<file path="src/rtl/cache_pkg.sv">
// Shared types, widths and address helpers for the cache line fill unit.
package cache_pkg;

  localparam int ADDR_W     = 32;
  localparam int INDEX_W    = 10;
  localparam int TAG_W      = 18;
  localparam int OFFSET_W   = 4;
  localparam int BEAT_W     = 32;
  localparam int LINE_W     = 128;
  localparam int BEATS      = 4;
  localparam int BEAT_IDX_W = 2;

  typedef enum logic [1:0] {
    IDLE   = 2'd0,
    WB     = 2'd1,
    RD     = 2'd2,
    COMMIT = 2'd3
  } fill_state_t;

  typedef struct packed {
    logic [TAG_W-1:0]      tag;
    logic [INDEX_W-1:0]    index;
    logic [BEAT_IDX_W-1:0] word;
    logic                  dirty;
    logic [TAG_W-1:0]      evict_tag;
    logic [LINE_W-1:0]     evict_line;
  } fill_ctx_t;

  // Byte address layout: {tag, index, word[1:0], byte[1:0]}
  function automatic logic [TAG_W-1:0] addr_tag(input logic [ADDR_W-1:0] addr);
    return addr[ADDR_W-1 -: TAG_W];
  endfunction

  function automatic logic [INDEX_W-1:0] addr_index(input logic [ADDR_W-1:0] addr);
    return addr[OFFSET_W +: INDEX_W];
  endfunction

  function automatic logic [BEAT_IDX_W-1:0] addr_word(input logic [ADDR_W-1:0] addr);
    return addr[2 +: BEAT_IDX_W];
  endfunction

  function automatic logic [ADDR_W-1:0] beat_addr(input logic [TAG_W-1:0]      tag,
                                                  input logic [INDEX_W-1:0]    index,
                                                  input logic [BEAT_IDX_W-1:0] beat);
    return {tag, index, beat, 2'b00};
  endfunction

endpackage

</file>
<file path="src/rtl/cache_line_fill_unit_if.sv">
// Request, RAM beat and cache write bundle of the cache line fill unit.
// master = the fill unit, slave = requester / RAM / cache environment.
interface cache_line_fill_unit_if;
  import cache_pkg::*;

  logic                  fill_req;
  logic                  fill_ready;
  logic [ADDR_W-1:0]     fill_addr;
  logic                  evict_dirty;
  logic [TAG_W-1:0]      evict_tag;
  logic [LINE_W-1:0]     evict_line;
  logic                  mem_req;
  logic                  mem_we;
  logic [ADDR_W-1:0]     mem_addr;
  logic [BEAT_W-1:0]     mem_wdata;
  logic [BEAT_W-1:0]     mem_rdata;
  logic                  mem_ack;
  logic                  cache_wrEn;
  logic [INDEX_W-1:0]    cache_index;
  logic [LINE_W-1:0]     cache_line;
  logic                  fill_done;
  logic                  crit_valid;
  logic [BEAT_W-1:0]     crit_word;

  modport master (
    input  fill_req, fill_addr, evict_dirty, evict_tag, evict_line, mem_rdata, mem_ack,
    output fill_ready, mem_req, mem_we, mem_addr, mem_wdata,
           cache_wrEn, cache_index, cache_line, fill_done, crit_valid, crit_word
  );

  modport slave (
    output fill_req, fill_addr, evict_dirty, evict_tag, evict_line, mem_rdata, mem_ack,
    input  fill_ready, mem_req, mem_we, mem_addr, mem_wdata,
           cache_wrEn, cache_index, cache_line, fill_done, crit_valid, crit_word
  );

endinterface

</file>
<file path="src/rtl/cache_line_buffer.sv">
// Four-slot beat buffer that assembles one cache line; clear wins over write.
module cache_line_buffer
  import cache_pkg::*;
(
  input  logic                  clk,
  input  logic                  reset,
  input  logic                  clr,
  input  logic                  wr_en,
  input  logic [BEAT_IDX_W-1:0] wr_slot,
  input  logic [BEAT_W-1:0]     wr_data,
  output logic [LINE_W-1:0]     line
);

  logic [BEATS-1:0][BEAT_W-1:0] slot_q;
  logic [BEATS-1:0][BEAT_W-1:0] slot_d;

  // Slot update: slot n holds word n of the line
  always_comb begin
    slot_d = slot_q;
    if (clr) begin
      slot_d = '0;
    end else if (wr_en) begin
      slot_d[wr_slot] = wr_data;
    end else begin
      slot_d = slot_q;
    end
  end

  // Slot storage
  always_ff @(posedge clk or posedge reset) begin
    if (reset) begin
      slot_q <= '0;
    end else begin
      slot_q <= slot_d;
    end
  end

  assign line = slot_q;

endmodule

</file>
<file path="src/rtl/cache_line_fill_unit.sv">
// Miss-service engine: optional dirty-victim write-back, 4-beat line read, one cache write.
// Optional macro CACHE_CRITICAL_WORD_FIRST_EN: read beats start at the missed word.
module cache_line_fill_unit
  import cache_pkg::*;
(
  input  logic                   globalclock,
  input  logic                   reset,
  cache_line_fill_unit_if.master bus
);

  fill_state_t           state_q, state_d;
  logic [BEAT_IDX_W-1:0] beat_q, beat_d;
  logic                  pending_q, pending_d;
  fill_ctx_t             ctx_q, ctx_d;

  logic                  fill_ready_s, accept_s, ack_s, buf_clr_s, buf_wr_s;
  logic [BEAT_IDX_W-1:0] rd_start_s, beat_inc_s;
  logic [LINE_W-1:0]     buf_line_s;
  logic                  mem_req_s, mem_we_s, cache_wren_s, fill_done_s;
  logic [ADDR_W-1:0]     mem_addr_s;
  logic [BEAT_W-1:0]     mem_wdata_s;
  logic [INDEX_W-1:0]    cache_index_s;
  logic [LINE_W-1:0]     cache_line_s;

  // pending_q covers the cycle between acceptance and the first bus beat
  assign fill_ready_s = (state_q == IDLE) && !pending_q;
  assign accept_s     = bus.fill_req && fill_ready_s;
  assign ack_s        = bus.mem_ack && ((state_q == WB) || (state_q == RD));
  assign beat_inc_s   = beat_q + 2'd1;

`ifdef CACHE_CRITICAL_WORD_FIRST_EN
  assign rd_start_s = ctx_q.word;
`else
  assign rd_start_s = 2'd0;
`endif

  // Request capture at the acceptance edge
  always_comb begin
    ctx_d = ctx_q;
    if (accept_s) begin
      ctx_d.tag        = addr_tag(bus.fill_addr);
      ctx_d.index      = addr_index(bus.fill_addr);
      ctx_d.word       = addr_word(bus.fill_addr);
      ctx_d.dirty      = bus.evict_dirty;
      ctx_d.evict_tag  = bus.evict_tag;
      ctx_d.evict_line = bus.evict_line;
    end else begin
      ctx_d = ctx_q;
    end
  end

  // Next state, beat counter and buffer control
  always_comb begin
    state_d   = state_q;
    beat_d    = beat_q;
    pending_d = pending_q;
    buf_clr_s = 1'b0;
    buf_wr_s  = 1'b0;
    case (state_q)
      IDLE: begin
        if (accept_s) begin
          pending_d = 1'b1;
          buf_clr_s = 1'b1;
        end else if (pending_q) begin
          pending_d = 1'b0;
          if (ctx_q.dirty) begin
            state_d = WB;
            beat_d  = 2'd0;
          end else begin
            state_d = RD;
            beat_d  = rd_start_s;
          end
        end else begin
          pending_d = 1'b0;
        end
      end
      WB: begin
        if (ack_s) begin
          if (beat_q == 2'd3) begin
            state_d = RD;
            beat_d  = rd_start_s;
          end else begin
            beat_d = beat_inc_s;
          end
        end else begin
          beat_d = beat_q;
        end
      end
      RD: begin
        if (ack_s) begin
          buf_wr_s = 1'b1;
          beat_d   = beat_inc_s;
          // the read run ends once the counter wraps back to its start word
          if (beat_inc_s == rd_start_s) begin
            state_d = COMMIT;
          end else begin
            state_d = RD;
          end
        end else begin
          beat_d = beat_q;
        end
      end
      COMMIT: begin
        state_d = IDLE;
        beat_d  = 2'd0;
      end
      default: begin
        state_d   = IDLE;
        beat_d    = 2'd0;
        pending_d = 1'b0;
      end
    endcase
  end

  // Control and request-context registers
  always_ff @(posedge globalclock or posedge reset) begin
    if (reset) begin
      state_q   <= IDLE;
      beat_q    <= 2'd0;
      pending_q <= 1'b0;
      ctx_q     <= '0;
    end else begin
      state_q   <= state_d;
      beat_q    <= beat_d;
      pending_q <= pending_d;
      ctx_q     <= ctx_d;
    end
  end

  cache_line_buffer u_line_buffer (
    .clk     (globalclock),
    .reset   (reset),
    .clr     (buf_clr_s),
    .wr_en   (buf_wr_s),
    .wr_slot (beat_q),
    .wr_data (bus.mem_rdata),
    .line    (buf_line_s)
  );

  // Moore output decode; data outputs stay zero outside their own state
  always_comb begin
    mem_req_s     = 1'b0;
    mem_we_s      = 1'b0;
    mem_addr_s    = 32'd0;
    mem_wdata_s   = 32'd0;
    cache_wren_s  = 1'b0;
    cache_index_s = 10'd0;
    cache_line_s  = 128'd0;
    fill_done_s   = 1'b0;
    case (state_q)
      IDLE: begin
        mem_req_s = 1'b0;
      end
      WB: begin
        mem_req_s   = 1'b1;
        mem_we_s    = 1'b1;
        mem_addr_s  = beat_addr(ctx_q.evict_tag, ctx_q.index, beat_q);
        mem_wdata_s = ctx_q.evict_line[{beat_q, 5'd0} +: BEAT_W];
      end
      RD: begin
        mem_req_s  = 1'b1;
        mem_addr_s = beat_addr(ctx_q.tag, ctx_q.index, beat_q);
      end
      COMMIT: begin
        cache_wren_s  = 1'b1;
        cache_index_s = ctx_q.index;
        cache_line_s  = buf_line_s;
        fill_done_s   = 1'b1;
      end
      default: begin
        mem_req_s = 1'b0;
      end
    endcase
  end

`ifdef CACHE_CRITICAL_WORD_FIRST_EN
  logic              crit_valid_q, crit_valid_d;
  logic [BEAT_W-1:0] crit_word_q, crit_word_d;

  // The first read ack is always the critical word
  always_comb begin
    crit_valid_d = (state_q == RD) && bus.mem_ack && (beat_q == ctx_q.word);
    if (crit_valid_d) begin
      crit_word_d = bus.mem_rdata;
    end else begin
      crit_word_d = 32'd0;
    end
  end

  // Critical-word pulse registers
  always_ff @(posedge globalclock or posedge reset) begin
    if (reset) begin
      crit_valid_q <= 1'b0;
      crit_word_q  <= 32'd0;
    end else begin
      crit_valid_q <= crit_valid_d;
      crit_word_q  <= crit_word_d;
    end
  end

  assign bus.crit_valid = crit_valid_q;
  assign bus.crit_word  = crit_word_q;
`else
  assign bus.crit_valid = 1'b0;
  assign bus.crit_word  = 32'd0;
`endif

  assign bus.fill_ready  = fill_ready_s;
  assign bus.mem_req     = mem_req_s;
  assign bus.mem_we      = mem_we_s;
  assign bus.mem_addr    = mem_addr_s;
  assign bus.mem_wdata   = mem_wdata_s;
  assign bus.cache_wrEn  = cache_wren_s;
  assign bus.cache_index = cache_index_s;
  assign bus.cache_line  = cache_line_s;
  assign bus.fill_done   = fill_done_s;

endmodule

</file>
<file path="src/flat_wrapper.sv">
// flat-port wrapper written by rule: the top's interface ports become plain ports
module cache_line_fill_unit_flat import cache_pkg::*;
  (globalclock, reset, bus_fill_req, bus_fill_addr, bus_evict_dirty, bus_evict_tag, bus_evict_line, bus_mem_rdata, bus_mem_ack, bus_fill_ready, bus_mem_req, bus_mem_we, bus_mem_addr, bus_mem_wdata, bus_cache_wrEn, bus_cache_index, bus_cache_line, bus_fill_done, bus_crit_valid, bus_crit_word);
  cache_line_fill_unit_if bus_i ();
  input  logic globalclock;
  input  logic reset;
  input wire logic [$bits(bus_i.fill_req)-1:0] bus_fill_req;
  input wire logic [$bits(bus_i.fill_addr)-1:0] bus_fill_addr;
  input wire logic [$bits(bus_i.evict_dirty)-1:0] bus_evict_dirty;
  input wire logic [$bits(bus_i.evict_tag)-1:0] bus_evict_tag;
  input wire logic [$bits(bus_i.evict_line)-1:0] bus_evict_line;
  input wire logic [$bits(bus_i.mem_rdata)-1:0] bus_mem_rdata;
  input wire logic [$bits(bus_i.mem_ack)-1:0] bus_mem_ack;
  output wire logic [$bits(bus_i.fill_ready)-1:0] bus_fill_ready;
  output wire logic [$bits(bus_i.mem_req)-1:0] bus_mem_req;
  output wire logic [$bits(bus_i.mem_we)-1:0] bus_mem_we;
  output wire logic [$bits(bus_i.mem_addr)-1:0] bus_mem_addr;
  output wire logic [$bits(bus_i.mem_wdata)-1:0] bus_mem_wdata;
  output wire logic [$bits(bus_i.cache_wrEn)-1:0] bus_cache_wrEn;
  output wire logic [$bits(bus_i.cache_index)-1:0] bus_cache_index;
  output wire logic [$bits(bus_i.cache_line)-1:0] bus_cache_line;
  output wire logic [$bits(bus_i.fill_done)-1:0] bus_fill_done;
  output wire logic [$bits(bus_i.crit_valid)-1:0] bus_crit_valid;
  output wire logic [$bits(bus_i.crit_word)-1:0] bus_crit_word;
  assign bus_i.fill_req = bus_fill_req;
  assign bus_i.fill_addr = bus_fill_addr;
  assign bus_i.evict_dirty = bus_evict_dirty;
  assign bus_i.evict_tag = bus_evict_tag;
  assign bus_i.evict_line = bus_evict_line;
  assign bus_i.mem_rdata = bus_mem_rdata;
  assign bus_i.mem_ack = bus_mem_ack;
  assign bus_fill_ready = bus_i.fill_ready;
  assign bus_mem_req = bus_i.mem_req;
  assign bus_mem_we = bus_i.mem_we;
  assign bus_mem_addr = bus_i.mem_addr;
  assign bus_mem_wdata = bus_i.mem_wdata;
  assign bus_cache_wrEn = bus_i.cache_wrEn;
  assign bus_cache_index = bus_i.cache_index;
  assign bus_cache_line = bus_i.cache_line;
  assign bus_fill_done = bus_i.fill_done;
  assign bus_crit_valid = bus_i.crit_valid;
  assign bus_crit_word = bus_i.crit_word;
  cache_line_fill_unit u_core (.globalclock(globalclock), .reset(reset), .bus(bus_i));
endmodule
</file>
<file path="config.mk">
export PLATFORM = asap7
export DESIGN_NAME = cache_line_fill_unit_flat
export DESIGN_NICKNAME = d
export VERILOG_FILES = /design/src/rtl/cache_pkg.sv /design/src/rtl/cache_line_fill_unit_if.sv /design/src/rtl/cache_line_buffer.sv /design/src/rtl/cache_line_fill_unit.sv /design/src/flat_wrapper.sv
export SDC_FILE = /design/constraint.sdc
export NUM_CORES = 1
export LEC_CHECK = 0
export BUFFER_PORTS_ARGS = -buffer_cell BUFx2_ASAP7_75t_R
export CAP_MARGIN = 20
export CORE_ASPECT_RATIO = 1.75
export CORE_MARGIN = 0.5
export CORE_UTILIZATION = 59
export CORNER = WC
export DETAILED_ROUTE_END_ITERATION = 8
export PLACE_DENSITY_LB_ADDON = 0.08
export SYNTH_ARGS = -nofsm -noshare
export SYNTH_HDL_FRONTEND = slang
export SYNTH_SLANG_ARGS = --single-unit
</file>
<file path="constraint.sdc">
# times in ps, capacitances in fF
create_clock -name globalclock -period 2680 [get_ports globalclock]
set_input_delay 268 -clock globalclock [delete_from_list [all_inputs] [get_ports globalclock]]
set_output_delay 268 -clock globalclock [all_outputs]
set_load 0.5 [all_outputs]
</file>
==> qor.yml <==
path_cells: "OR2x2 > BUFx5 > BUFx3 > NOR2x1 > BUFx2"
io_pins: 455
layout-drive-gt1-share_pct: 42.8
cp_max_fo: 55
fin_ws_ps: 1711
core.rowCount: 97
wl_per_cell_um: 2.25
tightestPinTransition_ps: 321
viasPerCell: 6.89
synth_area_per_cell_um2: 0.147
ctsHoldBuffers: 0
antenna_cells: 0
rsz0062_at_grt: "false"
p_switching_uw: 173
htreeDepth: 1
drc: 0
cts_setup_buffers: 0
max-slew-margin-rel_pct: -0.203
synth_top_cell_by_area: "DFFASRHQNx1"
worstPathRequired_ps: 2412
arrival_ps: 701
intPower_uw: 332
hold-worst-slack_ps: 90.6
cts_buffers: 16
max-cap-violations: 0
critical_path_class: "reg2out"
multiInputGateArea_um2: 92.2
nNetsFinal: 2360
hold_violations: 0
m2_length_um: 1560
yosysMostFrequentCell: "DFFASRHQNx1"
ys_async_sr_fraction_pct: 100
cts_sinks: 308
grt_overflow: 0
cts_resized: 0
m3WireLength_um: 2730
ys_top_cells_by_count: "DFFASRHQNx1, NAND2x1, OA21x2"
peakVddDrop_mv: 0.740
swShare_pct: 34.1
status: "finished, violations left"
fin_crit_ps: 969
gp_congestion: 0.580
comb_power_share_pct: 46.7
post-route-period-util_pct: 36.2
syn_inst: 1595
insertion_delay_ps: 122
yosysUniqueCellTypes: 33
p_clk_share_pct: 14.6
portBuffers: 415
first_iter_violations: 419
drv_slew: 7
ys_warn_count: 1
yosys.area.top_type_share_pct: 49.7
crit_path_start_kind: "register"
clock_skew_ps: 11.6
ys_ff_latch: 308
grt_pass1_vias: 15300
slowest_stage: "DFFASRHQNx1"
cts_tree: "done"
final-seq-area_um2: 117
routed_wl_um: 5280
synth_area_um2: 235
slowest_delay_ps: 154
clock-root-buffer: "BUFx8"
start_util_pct: 59.7
wl_m4_um: 715
grt_start_max_net_pins: 103
hold_class: "reg2reg"
track_usage_pct: 14.2
synth_top_cells_by_area: "DFFASRHQNx1, NAND2x1, OA21x2"
dp_hpwl_um: 3850
vias: 16200
violations: "max-slew violations"
fmax_mhz: 1030
place_ws_ps: 1657
die_height_um: 27.4
fp.dieW_um: 16.1
ant_nets: 0
cts_max_path_buffers: 3
core-area_um2: 393
clkTransAtPathRegs_ps: 26
finalSetupViolations: 0
finalPower_uw: 508
yosysSeqAreaShare_pct: 49.7
grt_pass1_wl_um: 8100
area_delta_synth_final_pct: 16.7
drt_pass1_iterations: 4
synthFlopType: "DFFASRHQNx1"
finalSetupTns_ps: 0
fillerInstances: 2189
crit_path_end_kind: "output pin"
cellPowerDensity_nw_per_um2: 1850
dieArea_um2: 440
seq_power_share_pct: 38.8
power.leakage_nw: 2750
==> flip-flops by register name, summed over array words and instances (netlist names) <==
| name | flops |
|---|---|
| u_core.pending_q | 1 |
| u_core.u_line_buffer.line | 128 |
| u_core.ctx_q | 175 |
| u_core.beat_q | 2 |
| u_core.state_q | 2 |
==> logic make-up after synthesis <==
family,Yosys count,synth area share (%)
compound gates,489,23.0
simple gates,430,16.3
other cells,2,0.0373
buf+inv,365,10.9
xor+xnor,1,0.0683
flops,308,49.7
==> critical path: cells and delay by family, from the launching register on <==
kind	cells	cell delay, ps
buffers and inverters	3	281
DFF	1	154
and+or+nand+nor	2	121
==> power by group through the flow <==
| stage | logic (mW) | registers (mW) | clock network, mW |
|---|---|---|---|
| 2_1_floorplan | 0.206 | 0.196 | 0 |
| 3_3_place_gp | 0.233 | 0.198 | 0 |
| 3_5_place_dp | 0.236 | 0.199 | 0 |
| 4_1_cts | 0.237 | 0.197 | 0.0744 |
| 5_1_grt | 0.248 | 0.199 | 0.0777 |
| 6_report | 0.237 | 0.197 | 0.0740 |
==> cell usage in the layout, fill, tap and decap left out <==
master       count
AND2x2          53
AND3x4           1
AND4x1           3
AND5x1           2
AO21x1          66
AO22x1           8
AO22x2          40
AO32x1           1
AOI21x1          1
BUFx10           4
BUFx16f         14
BUFx2          423
BUFx3            3
BUFx5            8
BUFx6f           1
BUFx8            5
DFFASRHQNx1    308
INVx1          115
INVx2            5
INVx3            2
INVx4            3
INVx5            1
NAND2x1        257
NAND2x2          3
NOR2x1         104
NOR2x2           1
OA211x2        146
OA21x2         207
OAI21x1          1
OAI22x1         19
OR2x2            1
OR3x1            1
OR4x1            2
OR5x1            2
TIEHIx1        308
TIELOx1         35
XNOR2x2          1
==> worst paths after layout <==
path	slack (ps)	endpoint	cells after the start	startpoint
setup / recovery	1711	bus_cache_line[2]	5	u_core.state_q[0]
hold / removal	91	u_core.pending_q	1	u_core.pending_q
setup reg to reg	1722	u_core.ctx_q[139]	6	u_core.state_q[0]
hold reg to reg	91	u_core.pending_q	1	u_core.pending_q
max in group asynchronous	2092	u_core.ctx_q[135]	4	reset
min in group asynchronous	193	u_core.u_line_buffer.line[57]	2	reset
==> cell type report <==
class                           count  area share (%)
Clock buffer                       24            2.28
Clock inverter                      4           0.122
Inverter                          122            2.01
Multi-Input combinational cell    920            33.7
Sequential cell                   308            42.6
Tap cell                          194            2.07
Tie cell                          343            5.48
Timing Repair Buffer              434            11.7
==> through the flow <==
| step | area, um^2 | std cells | util, % |
|---|---|---|---|
| 2_1_floorplan | 250 | 1936 | - |
| 3_3_place_gp | 267 | 2321 | 68.0 |
| 3_5_place_dp | 267 | 2321 | 68.0 |
| 4_1_cts | 274 | 2349 | 69.7 |
| 5_1_grt | 274 | 2349 | 69.7 |
| 6_report | 274 | 2349 | 69.7 |
==> routing by layer <==
metal | global-route usage [%] | vias up
M1 | - | 5911
M2 | 29.6 | 8773
M3 | 30.1 | 1270
M4 | 5.60 | 227
M5 | 4.51 | 2
M6 | 0 | 0
M7 | 0 | -
Power figures use the tool's default switching activity.
